===== src/rtl/carry_increment_adder_pkg.sv =====
// Shared helpers for the carry-increment adder: group count and top-group width.
package carry_increment_adder_pkg;

    // Number of groups the operand is split into: ceil(n / block).
    function automatic int unsigned cia_num_groups(input int unsigned n, input int unsigned block);
        return (n + block - 1) / block;
    endfunction

    // Width of the most significant group; narrower than block when block does not divide n.
    function automatic int unsigned cia_last_width(input int unsigned n, input int unsigned block);
        return n - (cia_num_groups(n, block) - 1) * block;
    endfunction

endpackage


===== src/rtl/cia_group.sv =====
// One carry-increment group: ripple sum with carry-in 0, then an incrementer that
// folds in the carry arriving from the group below.
module cia_group #(
    parameter int unsigned W = 4
) (
    input  logic [W-1:0] a,
    input  logic [W-1:0] b,
    input  logic         cin,
    output logic [W-1:0] sum,
    output logic         cout
);

    // Ripple-add a+b with carry-in 0, increment by cin, OR the two carries.
    always_comb begin : ripple_inc
        logic         c0;
        logic         ci;
        logic [W-1:0] s0;
        c0 = 1'b0;
        s0 = '0;
        for (int i = 0; i < int'(W); i++) begin
            s0[i] = a[i] ^ b[i] ^ c0;
            c0    = (a[i] & b[i]) | (c0 & (a[i] ^ b[i]));
        end
        ci  = cin;
        sum = '0;
        for (int i = 0; i < int'(W); i++) begin
            sum[i] = s0[i] ^ ci;
            ci     = s0[i] & ci;
        end
        // The pre-sum and the increment can never both carry out, so OR is exact.
        cout = c0 | ci;
    end

endmodule


===== src/rtl/carry_increment_adder.sv =====
// Registered N-bit carry-increment adder: {cout, sum} = a + b + cin, one-cycle latency.
module carry_increment_adder
    import carry_increment_adder_pkg::*;
#(
    parameter int unsigned N     = 16,
    parameter int unsigned BLOCK = 4
) (
    input  logic         clk,
    input  logic         rst_n,
    input  logic [N-1:0] a,
    input  logic [N-1:0] b,
    input  logic         cin,
    input  logic         in_valid,
    output logic [N-1:0] sum,
    output logic         cout,
    output logic         out_valid
);

    localparam int unsigned NumGroups = cia_num_groups(N, BLOCK);

    logic [N-1:0]       sum_d;
    logic [N-1:0]       sum_q;
    logic               cout_q;
    logic               valid_q;
    logic [NumGroups:0] grp_carry;
    logic [BLOCK-1:0]   grp0_sum;
    logic               grp0_cout;

    assign grp_carry[0] = cin;

    // Group 0 is a plain ripple adder fed directly by cin.
    always_comb begin : grp0_ripple
        logic c;
        c        = grp_carry[0];
        grp0_sum = '0;
        for (int i = 0; i < int'(BLOCK); i++) begin
            grp0_sum[i] = a[i] ^ b[i] ^ c;
            c           = (a[i] & b[i]) | (c & (a[i] ^ b[i]));
        end
        grp0_cout = c;
    end

    assign sum_d[BLOCK-1:0] = grp0_sum;
    assign grp_carry[1]     = grp0_cout;

    // Higher groups: precomputed sum, incremented by the carry from below.
    for (genvar g = 1; g < int'(NumGroups); g++) begin : gen_grp
        localparam int unsigned Lo = g * BLOCK;
        localparam int unsigned W  = ((N - Lo) < BLOCK) ? (N - Lo) : BLOCK;

        cia_group #(
            .W (W)
        ) u_grp (
            .a    (a[Lo +: W]),
            .b    (b[Lo +: W]),
            .cin  (grp_carry[g]),
            .sum  (sum_d[Lo +: W]),
            .cout (grp_carry[g+1])
        );
    end

    // Output register: load on in_valid, otherwise hold; out_valid tracks in_valid.
    always_ff @(posedge clk or negedge rst_n) begin
        if (!rst_n) begin
            sum_q   <= '0;
            cout_q  <= 1'b0;
            valid_q <= 1'b0;
        end else begin
            if (in_valid) begin
                sum_q  <= sum_d;
                cout_q <= grp_carry[NumGroups];
            end
            valid_q <= in_valid;
        end
    end

    assign sum       = sum_q;
    assign cout      = cout_q;
    assign out_valid = valid_q;

endmodule


===== config.mk =====
export PLATFORM = asap7
export DESIGN_NAME = carry_increment_adder
export DESIGN_NICKNAME = d
export VERILOG_FILES = /design/src/rtl/carry_increment_adder_pkg.sv /design/src/rtl/cia_group.sv /design/src/rtl/carry_increment_adder.sv
export SDC_FILE = /design/constraint.sdc
export NUM_CORES = 1
export LEC_CHECK = 0
export BUFFER_PORTS_ARGS = -buffer_cell BUFx4_ASAP7_75t_R
export CAP_MARGIN = 15
export CORE_MARGIN = 1
export CORE_UTILIZATION = 50
export CORNER = WC
export DETAILED_ROUTE_END_ITERATION = 16
export PLACE_DENSITY_LB_ADDON = 0.25
export SLEW_MARGIN = 20
export SYNTH_ARGS = -nofsm -noshare
export SYNTH_HDL_FRONTEND = slang
export SYNTH_SLANG_ARGS = --single-unit

===== constraint.sdc =====
# times in ps, capacitances in fF
create_clock -name clk -period 747 [get_ports clk]
set_input_delay 112.05 -clock clk [delete_from_list [all_inputs] [get_ports clk]]
set_output_delay 112.05 -clock clk [all_outputs]
set_load 2 [all_outputs]

==> results of run 1 <==
-- logic make-up after synthesis --
group / synth area share
buf+inv: 0.0946
simple gates: 0.151
compound gates: 0.167
flops: 0.360
fa+ha+maj: 0.140
xor+xnor: 0.0854
other cells: 0.00231
-- metrics by stage --
stage	total power, mW	setup WS, ps	hold WS, ps
final	0.0800	156	43.9
after global routing	0.0829	146	39.4
after CTS	0.0807	157	42.2
after detailed placement	0.0670	79.0	98.6
after global placement	0.0663	90.7	96.3
after floorplan	0.0524	149	83.8
-- cell usage after synthesis --
library cell / number / area (µm²)
OA211x2: 2 / 0.233
DFFASRHQNx1: 18 / 6.82
OR4x1: 1 / 0.102
TIEHIx1: 1 / 0.0437
AND4x1: 2 / 0.204
AO31x2: 1 / 0.233
OA22x2: 1 / 0.146
INVx1: 36 / 1.57
XNOR2x2: 7 / 1.12
FAx1: 13 / 2.65
AO22x1: 1 / 0.131
AO21x1: 7 / 0.612
AND2x2: 4 / 0.350
XOR2x1: 1 / 0.175
OA21x2: 10 / 1.02
AND3x1: 4 / 0.350
NOR3x1: 1 / 0.160
OAI21x1: 2 / 0.233
AOI21x1: 1 / 0.117
NOR2x1: 9 / 0.787
AND4x2: 1 / 0.117
BUFx2: 3 / 0.219
NAND2x1: 8 / 0.700
AOI221x1: 1 / 0.204
OR2x2: 1 / 0.0875
AO211x2: 1 / 0.233
XOR2x2: 2 / 0.321
-- cell usage in the layout (no fill, tap or decap), types with 7 or more instances in the layout --
cell type	count
BUFx4	53
INVx1	36
TIEHIx1	18
XNOR2x2	7
FAx1	13
OA21x2	10
DFFASRHQNx1	18
NAND2x1	8
NOR2x1	9
AO21x1	7
-- layer usage --
| metal | vias to the layer above | track usage | wire (µm) |
|---|---|---|---|
| M7 | - | 0 | 0 |
| M6 | 0 | 0 | 0 |
| M4 | 33 | 0.0297 | 35 |
| M3 | 90 | 0.155 | 183 |
| M5 | 0 | 0.0494 | 35 |
| M2 | 738 | 0.121 | 100 |
| M1 | 522 | - | - |
-- final timing paths --
kind	startpoint	endpoint	slack [ps]	cells after the start
max	a[4]	cout	156	10
min	rst_n	sum[1]	44	1
max reg2reg	sum[12]	sum[12]	551	2
min reg2reg	sum[15]	sum[15]	99	1
max in group asynchronous	rst_n	sum[11]	676	1
min in group clk	in_valid	out_valid	76	1
-- state kept, by name, summed over array words and instances, names as in the netlist --
register / cells
sum: 16
out_valid: 1
cout: 1
-- power groups by stage --
stage,registers (mW),clock network [mW],logic (mW)
6_report,0.0273,0.0139,0.0389
5_1_grt,0.0275,0.0146,0.0408
4_1_cts,0.0273,0.0141,0.0392
3_5_place_dp,0.0279,0,0.0391
3_3_place_gp,0.0278,0,0.0385
2_1_floorplan,0.0275,0,0.0249
-- layout make-up --
class | count | area share
tie | 18 | 0.0296
clock buffer | 4 | 0.0148
sequential | 18 | 0.257
tap | 44 | 0.0483
timing repair buffer | 53 | 0.204
inverter | 36 | 0.0593
multi-input combinational | 81 | 0.387
==> metrics.log, run 1 <==
INFO  metric post_cts_hold_buffer_count = 0
INFO  metric worst_clock_skew = 0 ps
INFO  metric wire_per_inst = 1.39 µm
INFO  metric synth_sequential_area_ratio = 0.360
INFO  metric fp.dieH = 8.16 µm
INFO  metric fraction_of_power_spent_switching_nets = 0.331
INFO  metric grtUsageTotal = 0.0721
INFO  metric finalNonFillerCells = 254
INFO  metric cpMostUsedCell = FAx1
INFO  metric final_layout_size_suffix_gt1_frac = 0.414
INFO  metric seq_power_share = 0.341
INFO  metric route.detailed.vias_per_inst = 5.44
INFO  metric report.final.setup_viol = 0
INFO  metric maxCapViolCount = 0
INFO  metric clock-sinks = 18
INFO  metric clock_tree.htree_level_count = 1
INFO  metric intPower = 0.0533 mW
INFO  metric num_rows = 22
INFO  metric gp_congestion = 0.485
INFO  metric min-delay-path-class = input port to asynchronous set/reset pin
INFO  metric clock_latency = 67 ps
INFO  metric finalHoldViolCount = 0
INFO  metric cts_tree = done
INFO  metric vias = 1,383
INFO  metric detail_route.wirelength = 354 µm
INFO  metric place.detailed.instances = 250
INFO  metric floorplan.die.width = 8.16 µm
INFO  metric worst-slew-pin-transition = 156 ps
INFO  metric worstPathCellList = BUFx4, AND2x2, FAx1, INVx1, FAx1, FAx1, AND4x2, AO211x2, AND3x1, OA22x2
INFO  metric fin_area = 26.6 µm²
INFO  metric powerDensity = 3010 mW/mm²
INFO  metric grt-ovfl-total = 0
INFO  metric yosys.cell_types.count = 27
INFO  metric timing.critical_path.fanout_max = 7
INFO  metric syn_to_final_growth = 40.2%
INFO  metric clock_power_share = 0.173
INFO  metric max_stage_delay = 121 ps
INFO  metric timing.slew.headroom = 0.514
INFO  metric yosys_warnings = 1
INFO  metric fmax = 1690 MHz
INFO  metric worstPathRequired = 789 ps
INFO  metric drtAntennaViolNets = 0
INFO  metric postCtsResizedCells = 0
INFO  metric filler_cell_count = 193
INFO  metric timing.setup.critical_path_class = input port to register
INFO  metric crit_arrival = 633 ps
INFO  metric buf_inv_stages_crit_path = 2
INFO  metric boundaryPins = 54
INFO  metric dr.pass1.iters = 2
INFO  metric final_max_slew_viol_count = 0
INFO  metric clkTransAtPathRegs = 50 ps
INFO  metric leakage = 240 nW
INFO  metric switchingPower = 0.0265 mW
INFO  metric worst_setup_path_end_kind = register
INFO  metric multiInputGateArea = 10.3 µm²
INFO  metric syn-mean-instance-area = 0.136 µm²
INFO  metric synthesis.area = 19.0 µm²
INFO  metric fin_crit_sh = 0.792
INFO  metric detail_route.iter0.violations = 12
INFO  metric ir_worst_vdd = 0.980 mV
INFO  metric cts_setup_buffers = 0
INFO  metric tritoncts.num_buffers = 3
INFO  metric grt_start_max_net_pins = 26
INFO  metric core-area = 36.2 µm²
INFO  metric grt_first_pass_wirelength = 613 µm
INFO  metric tns = 0 ps
INFO  metric antennaDiodeCount = 0
INFO  metric placed_cell_area = 26.2 µm²
INFO  metric cts.path.max_buffers = 2
INFO  metric count_of_input_and_output_buffers = 53
INFO  metric grt_setup_unrepaired = false
INFO  metric drt_drc_violations_left = 0
INFO  metric ys_seq_elements = 18
INFO  metric starting_utilization_of_the_core_area = 0.523
INFO  metric crit_family = adder cells
INFO  metric comb_power_share = 0.485
INFO  metric hpwl = 315 µm
INFO  metric finalCriticalPeriod = 591 ps
INFO  metric final_core_util = 0.733
INFO  metric launching_element_type_of_the_critical_path = input port
INFO  metric clockRootBuffer = BUFx2
INFO  metric layout.area.seq = 6.82 µm²
INFO  metric status = complete, no violations
INFO  metric cp_slowest_cell = FAx1
INFO  metric design.die.area = 66.5 µm²
INFO  metric postSynthCellCount = 139
INFO  metric first_global_vias = 1,452
INFO  metric final_nets = 260
(Power assumes the default switching activity.)
==> inputs of run 2 (changes only) <==
--- a/config.mk
+++ b/config.mk
@@ -5,6 +5,7 @@
 export SDC_FILE = /design/constraint.sdc
 export NUM_CORES = 1
 export LEC_CHECK = 0
+export ABC_AREA = 1
 export BUFFER_PORTS_ARGS = -buffer_cell BUFx4_ASAP7_75t_R
 export CAP_MARGIN = 15
 export CORE_MARGIN = 1
==> constraint.sdc (replaced) <==
# times in ps, capacitances in fF
create_clock -name clk -period 590 [get_ports clk]
set_input_delay 88.5 -clock clk [delete_from_list [all_inputs] [get_ports clk]]
set_output_delay 88.5 -clock clk [all_outputs]
set_load 2 [all_outputs]
==> metrics.log, run 2 <==
INFO  metric status = complete, no violations (unchanged)
INFO  metric drtAntennaViolNets = 0 (unchanged)
INFO  metric floorplan.die.width = 8.32 µm (was 8.16 µm)
INFO  metric powerDensity = 3640 mW/mm² (was 3010 mW/mm²)
INFO  metric timing.setup.critical_path_class = input port to register (unchanged)
INFO  metric synth_top_cell_by_area = DFFASRHQNx1 (unchanged)
INFO  metric finalHoldViolCount = 0 (unchanged)
INFO  metric synth_sequential_area_ratio = 0.342 (was 0.360)
INFO  metric yosys.cell_types.count = 23 (was 27)
INFO  metric clockRootBuffer = BUFx2 (unchanged)
INFO  metric route.detailed.vias_per_inst = 5.05 (was 5.44)
INFO  metric tritoncts.num_buffers = 3 (unchanged)
INFO  metric worst_clock_skew = 0 ps (unchanged)
INFO  metric filler_cell_count = 208 (was 193)
INFO  metric ys_async_sr_fraction = 1.00 (unchanged)
INFO  metric antennaDiodeCount = 0 (unchanged)
INFO  metric design.die.area = 69.2 µm² (was 66.5 µm²)
INFO  metric largest_reg_flops = 16 (unchanged)
INFO  metric wire_per_inst = 1.37 µm (was 1.39 µm)
INFO  metric clkTransAtPathRegs = 51 ps (was 50 ps)
INFO  metric finalCriticalPeriod = 582 ps
INFO  metric maxCapViolCount = 0 (unchanged)
INFO  metric grt_first_pass_wirelength = 670 µm (was 613 µm)
INFO  metric final_core_util = 0.764 (was 0.733)
INFO  metric most_used_cells_in_the_layout_excluding_fill_and_tap_cells = 50 x BUFx4, 45 x INVx1, 25 x BUFx2, 18 x DFFASRHQNx1, 18 x TIEHIx1 (was 53 x BUFx4, 36 x INVx1, 18 x DFFASRHQNx1, 18 x TIEHIx1, 13 x FAx1)
INFO  metric drt_drc_violations_left = 0 (unchanged)
INFO  metric crit_arrival = 623 ps (was 633 ps)
INFO  metric route.m3.wl = 207 µm (was 183 µm)
INFO  metric fp.dieH = 8.32 µm (was 8.16 µm)
INFO  metric yosys-top-cells-count = 45 x INVx1, 18 x DFFASRHQNx1, 16 x NOR2x1 (was 36 x INVx1, 18 x DFFASRHQNx1, 13 x FAx1)
INFO  metric p_total = 0.108 mW (was 0.0800 mW)
INFO  metric hpwl = 345 µm (was 315 µm)
INFO  metric report.final.setup_viol = 0 (unchanged)
INFO  metric fin_crit_sh = 0.986
INFO  metric yosys_warnings = 1 (unchanged)
INFO  metric detail_route.wirelength = 403 µm (was 354 µm)
INFO  metric fmax = 1720 MHz
INFO  metric synthTopCellsByArea = DFFASRHQNx1 34%, FAx1 13%, INVx1 9.9%, NOR2x1 7.0%, AO21x1 5.7% (was DFFASRHQNx1 36%, FAx1 14%, INVx1 8.3%, XNOR2x2 5.9%, OA21x2 5.4%)
INFO  metric detail_route.iter0.violations = 15 (was 12)
INFO  metric finalNonFillerCells = 294 (was 254)
INFO  metric min-delay-path-class = input port to asynchronous set/reset pin (unchanged)
INFO  metric clock-sinks = 18 (unchanged)
INFO  metric grtUsageTotal = 0.0771 (was 0.0721)
INFO  metric syn-mean-instance-area = 0.131 µm² (was 0.136 µm²)
INFO  metric routed-wl-m4 = 39 µm (was 35 µm)
INFO  metric worst_setup_path_end_kind = register (unchanged)
INFO  metric ys_seq_elements = 18 (unchanged)
INFO  metric yosys_most_used_dff = DFFASRHQNx1 (unchanged)
INFO  metric num_rows = 23 (was 22)
INFO  metric core-area = 38.9 µm² (was 36.2 µm²)
INFO  metric timing.slew.headroom = 0.401 (was 0.514)
INFO  metric synthesis.area = 20.0 µm² (was 19.0 µm²)
INFO  metric final_nets = 298 (was 260)
INFO  metric syn_to_final_growth = 48.9% (was 40.2%)
INFO  metric ir_worst_vdd = 1.55 mV (was 0.980 mV)
INFO  metric timing.critical_path.fanout_max = 3 (was 7)
INFO  metric boundaryPins = 54 (unchanged)
INFO  metric first_global_vias = 1,542 (was 1,452)
INFO  metric worstPathRequired = 631 ps (was 789 ps)
INFO  metric m2Wirelength = 127 µm (was 100 µm)
INFO  metric leakage = 280 nW (was 240 nW)
INFO  metric clock_latency = 66 ps (was 67 ps)
INFO  metric launching_element_type_of_the_critical_path = input port (unchanged)
INFO  metric clock_tree.htree_level_count = 1 (unchanged)
INFO  metric grt_start_max_net_pins = 22 (was 26)
INFO  metric worst-slew-pin-transition = 192 ps (was 156 ps)
INFO  metric grt-ovfl-total = 0 (unchanged)
INFO  metric vias = 1,486 (was 1,383)
INFO  metric final_common_cell = BUFx4 (unchanged)
INFO  metric gp_congestion = 0.536 (was 0.485)
INFO  metric starting_utilization_of_the_core_area = 0.513 (was 0.523)
INFO  metric post_cts_hold_buffer_count = 0 (unchanged)
INFO  metric place.detailed.instances = 284 (was 250)
INFO  metric dr.pass1.iters = 2 (unchanged)
INFO  metric synth_top_cell_area_share = 0.342 (was 0.360)
INFO  metric final_layout_size_suffix_gt1_frac = 0.391 (was 0.414)
INFO  metric count_of_input_and_output_buffers = 53 (unchanged)
INFO  metric cts.path.max_buffers = 2 (unchanged)
INFO  metric postSynthCellCount = 152 (was 139)
INFO  metric synth_most_common_cell = INVx1 (unchanged)
INFO  metric grt_setup_unrepaired = true (was false)
INFO  metric cts_tree = done (unchanged)
INFO  metric final_max_slew_viol_count = 0 (unchanged)
## run 2: cell types whose count changed in the layout (fill, tap and decap cells not counted), moves of 4 or more
cell,before,now
INVx1,36,45
NOR2x1,9,16
AO21x1,7,13
XOR2x2,2,7
OA21x2,10,2
XNOR2x2,7,0
BUFx2,3,25
NAND2x1,8,4
## run 2: power by group
part	internal [mW]	switching, mW
logic	0.0302	0.0265
clock network	0.00855	0.00902
registers	0.0307	0.00278
total	0.0695	0.0383
## run 2: cell type report
cell class / instances / area, µm² / area share
Tap cell: 46 / 1.34 / 0.0451
Multi-Input combinational cell: 85 / 10.9 / 0.367
Tie cell: 18 / 0.787 / 0.0265
Clock buffer: 4 / 0.394 / 0.0132
Timing Repair Buffer: 78 / 7.49 / 0.252
Sequential cell: 18 / 6.82 / 0.230
Inverter: 45 / 1.97 / 0.0662
## run 2: repair_timing
item	CTS	global route
endpoints found under the setup margin	3	4
endpoints found under the hold margin	0	0
resized for setup	3	3
pin swaps	3	4
setup buffers	4	2
## run 2: logic make-up after synthesis
kind of cell	synth area share
other	0.00219
buffers and inverters	0.110
flip-flops	0.342
adder cells (fa/ha/maj)	0.133
AND/OR/NAND/NOR	0.208
XOR/XNOR	0.0738
AO/OA/AOI/OAI	0.131
## run 2: final timing paths
kind                       startpoint        end  slack, ps  cells past startpoint
hold / removal                  rst_n     sum[0]         21                      1
max in group asynchronous       rst_n    sum[15]        541                      1
setup reg to reg              sum[15]    sum[15]        399                      3
min in group clk             in_valid  out_valid         52                      1
setup / recovery                 b[0]    sum[12]          8                     17
hold reg to reg                sum[7]     sum[7]         83                      1
## run 2: per-stage QoR
step | area, µm² | hold WS (ps) | TNS, ps | setup slack [ps]
after CTS | 29.4 | 20.7 | 0 | 2.79
after detailed placement | 28.6 | 83.8 | -560 | -101
after global placement | 28.6 | 82.6 | -477 | -89.3
final | 29.7 | 20.9 | 0 | 8.20
after global routing | 29.7 | 18.4 | -58.1 | -18.6
after floorplan | 20.7 | 60.3 | -366 | -84.2
## run 2: layer usage
| layer | part of all wire | global-route usage |
|---|---|---|
| M6 | 0 | 0 |
| M5 | 0.072 | 0.0359 |
| M4 | 0.097 | 0.0226 |
| M7 | 0 | 0 |
| M3 | 0.51 | 0.167 |
| M2 | 0.32 | 0.151 |
## run 2: critical path: stages
cell and delay (ps):
BUFx12f 20, FAx1 31, INVx1 26, FAx1 35, INVx1 27, FAx1 33, INVx1 26, FAx1 34
BUFx3 43, NOR3x2 24, NAND3x1 30, AOI21x1 27, NAND3x1 29, OAI21x1 32, BUFx3 38, XOR2x2 47
AO21x1 27
==> inputs of run 3 (changes only) <==
--- a/config.mk
+++ b/config.mk
@@ -9,10 +9,11 @@
 export BUFFER_PORTS_ARGS = -buffer_cell BUFx4_ASAP7_75t_R
 export CAP_MARGIN = 15
 export CORE_MARGIN = 1
-export CORE_UTILIZATION = 50
+export CORE_UTILIZATION = 51
 export CORNER = WC
 export DETAILED_ROUTE_END_ITERATION = 16
 export PLACE_DENSITY_LB_ADDON = 0.25
+export REMOVE_ABC_BUFFERS = 1
 export SLEW_MARGIN = 20
 export SYNTH_ARGS = -nofsm -noshare
 export SYNTH_HDL_FRONTEND = slang
==> metrics.log, run 3 (synthesized netlist as in run 2, its figures left out) <==
INFO  metric status = complete, no violations (unchanged)
INFO  metric final_max_slew_viol_count = 0 (unchanged)
INFO  metric finalNonFillerCells = 291 (was 294)
INFO  metric clock_latency = 67 ps (was 66 ps)
INFO  metric first_global_vias = 1,548 (was 1,542)
INFO  metric starting_utilization_of_the_core_area = 0.541 (was 0.513)
INFO  metric count_of_input_and_output_buffers = 53 (unchanged)
INFO  metric switchingPower = 0.0379 mW (was 0.0383 mW)
INFO  metric comb_power_share = 0.526 (was 0.527)
INFO  metric finalHoldViolCount = 0 (unchanged)
INFO  metric finalCriticalPeriod = 582 ps (about the same)
INFO  metric intPower = 0.0692 mW (was 0.0695 mW)
INFO  metric most_used_cells_in_the_layout_excluding_fill_and_tap_cells = 50 x BUFx4, 45 x INVx1, 25 x BUFx2, 18 x DFFASRHQNx1, 18 x TIEHIx1 (unchanged)
INFO  metric powerDensity = 3630 mW/mm² (was 3640 mW/mm²)
INFO  metric finalHoldWorstSlack = 20.4 ps (was 20.9 ps)
INFO  metric floorplan.die.width = 8.26 µm (was 8.32 µm)
INFO  metric placed_cell_area = 28.6 µm² (about the same)
INFO  metric dr.pass1.iters = 3 (was 2)
INFO  metric leakage = 279 nW (was 280 nW)
INFO  metric timing.setup.critical_path_class = input port to register (unchanged)
INFO  metric timing.slew.headroom = 0.417 (was 0.401)
INFO  metric detail_route.wirelength = 377 µm (was 403 µm)
INFO  metric report.final.setup_viol = 0 (unchanged)
INFO  metric clkTransAtPathRegs = 50 ps (was 51 ps)
INFO  metric drtAntennaViolNets = 0 (unchanged)
INFO  metric drt_drc_violations_left = 0 (unchanged)
INFO  metric final_common_cell = BUFx4 (unchanged)
INFO  metric detail_route.iter0.violations = 23 (was 15)
INFO  metric largest_reg_flops = 16 (unchanged)
INFO  metric wire_per_inst = 1.30 µm (was 1.37 µm)
INFO  metric post_cts_hold_buffer_count = 0 (unchanged)
INFO  metric place.detailed.instances = 282 (was 284)
INFO  metric grtUsageTotal = 0.0776 (was 0.0771)
INFO  metric timing.critical_path.fanout_max = 4 (was 3)
INFO  metric clock-sinks = 18 (unchanged)
INFO  metric boundaryPins = 54 (unchanged)
INFO  metric design.die.area = 68.1 µm² (was 69.2 µm²)
INFO  metric min-delay-path-class = input port to asynchronous set/reset pin (unchanged)
INFO  metric clock_power_share = 0.163 (about the same)
INFO  metric reg2reg_slack = 402 ps (was 399 ps)
INFO  metric grt-ovfl-total = 0 (unchanged)
INFO  metric fraction_of_power_spent_switching_nets = 0.353 (was 0.355)
INFO  metric gp_congestion = 0.515 (was 0.536)
INFO  metric syn_to_final_growth = 48.1% (was 48.9%)
INFO  metric antennaDiodeCount = 0 (unchanged)
INFO  metric final_critical_path_setup_slack = 7.59 ps (was 8.20 ps)
INFO  metric tritoncts.num_buffers = 3 (unchanged)
INFO  metric final_layout_size_suffix_gt1_frac = 0.389 (was 0.391)
INFO  metric worst_setup_path_end_kind = register (unchanged)
INFO  metric vias = 1,489 (was 1,486)
INFO  metric dpl_worst_slack = -89.1 ps (was -101 ps)
INFO  metric grt_first_pass_wirelength = 676 µm (was 670 µm)
INFO  metric num_rows = 22 (was 23)
INFO  metric route.detailed.vias_per_inst = 5.12 (was 5.05)
INFO  metric fin_crit_sh = 0.987 (was 0.986)
INFO  metric clock_tree.htree_level_count = 1 (unchanged)
INFO  metric reg_to_reg_critical_path_startpoint = sum[15] (unchanged)
INFO  metric grt_setup_unrepaired = true (unchanged)
INFO  metric p_total = 0.107 mW (was 0.108 mW)
INFO  metric seq_power_share = 0.311 (was 0.310)
INFO  metric cts.path.max_buffers = 2 (unchanged)
INFO  metric hpwl = 332 µm (was 345 µm)
INFO  metric worst_r2r_endpoint = sum[15] (unchanged)
INFO  metric ir_worst_vdd = 1.27 mV (was 1.55 mV)
INFO  metric grt_start_max_net_pins = 22 (unchanged)
INFO  metric crit_arrival = 622 ps (was 623 ps)
INFO  metric worst-slew-pin-transition = 187 ps (was 192 ps)
INFO  metric final_nets = 297 (was 298)
INFO  metric cts_tree = done (unchanged)
INFO  metric launching_element_type_of_the_critical_path = input port (unchanged)
INFO  metric worstPathRequired = 630 ps (was 631 ps)
INFO  metric fp.dieH = 8.26 µm (was 8.32 µm)
INFO  metric maxCapViolCount = 0 (unchanged)
INFO  metric core-area = 36.9 µm² (was 38.9 µm²)
INFO  metric reg2regPathDepth = 3 (unchanged)
INFO  metric fin_area = 29.6 µm² (was 29.7 µm²)
INFO  metric worst_clock_skew = 0 ps (unchanged)
INFO  metric clockRootBuffer = BUFx2 (unchanged)
INFO  metric fmax = 1720 MHz (about the same)
-- run 3: cell types whose count changed in the layout (fill, tap and decap cells not counted) --
cell	change
BUFx3	-1
-- run 3: worst max path at each step --
stage          startpoint  endpoint  slack [ps]  cells after the start
6_report             a[4]      cout           8                     15
5_1_grt              b[0]   sum[14]         -23                     17
4_1_cts              b[0]   sum[15]           3                     19
3_5_place_dp         b[0]   sum[15]         -89                     19
3_3_place_gp         b[0]   sum[14]         -81                     17
2_1_floorplan        b[0]   sum[15]         -84                     17
-- run 3: power by group through the flow --
stage	Combinational (mW)	Sequential [mW]	Clock (mW)
final	0.0565	0.0335	0.0175
after global routing	0.0594	0.0338	0.0185
after CTS	0.0565	0.0335	0.0177
after detailed placement	0.0560	0.0342	0
after global placement	0.0551	0.0341	0
after floorplan	0.0333	0.0338	0
-- run 3: per-layer routing --
metal	vias up	track usage	wire, µm	part of all wire
M1	589	-	-	-
M2	784	0.152	121	0.32
M3	88	0.161	194	0.51
M4	28	0.0338	37	0.098
M5	0	0.0341	24	0.064
M6	0	0	0	0
M7	-	0	0	0
-- run 3: worst max-delay path, stage by stage --
cell and delay (ps):
BUFx4 35, AND2x2 33, FAx1 29, INVx1 26, FAx1 48, FAx1 74, BUFx3 41, NAND3x1 21
AOI21x1 28, NAND3x1 23, OAI21x1 42, NAND3x2 32, BUFx2 38, OR3x1 44, AOI21x1 19
-- run 3: repair_timing --
action	in CTS	in global routing
hold endpoints to repair	0	0
setup buffers	3	2
pin swaps	2	3
gates resized for setup	3	3
setup endpoints to repair	3	3
-- run 3: layout make-up --
cell class	instances	area, µm²
Clock buffer	4	0.394
Fill cell	179	7.32
Tie cell	18	0.787
Tap cell	44	1.28
Inverter	45	1.97
Sequential cell	18	6.82
Timing Repair Buffer	77	7.41
Multi-Input combinational cell	85	10.9
-- run 3: per-stage QoR --
stage	TNS [ps]	utilization
5_1_grt	-79.0	0.802
3_3_place_gp	-446	0.775
6_report	0	0.802
2_1_floorplan	-364	-
3_5_place_dp	-520	0.775
4_1_cts	0	0.793
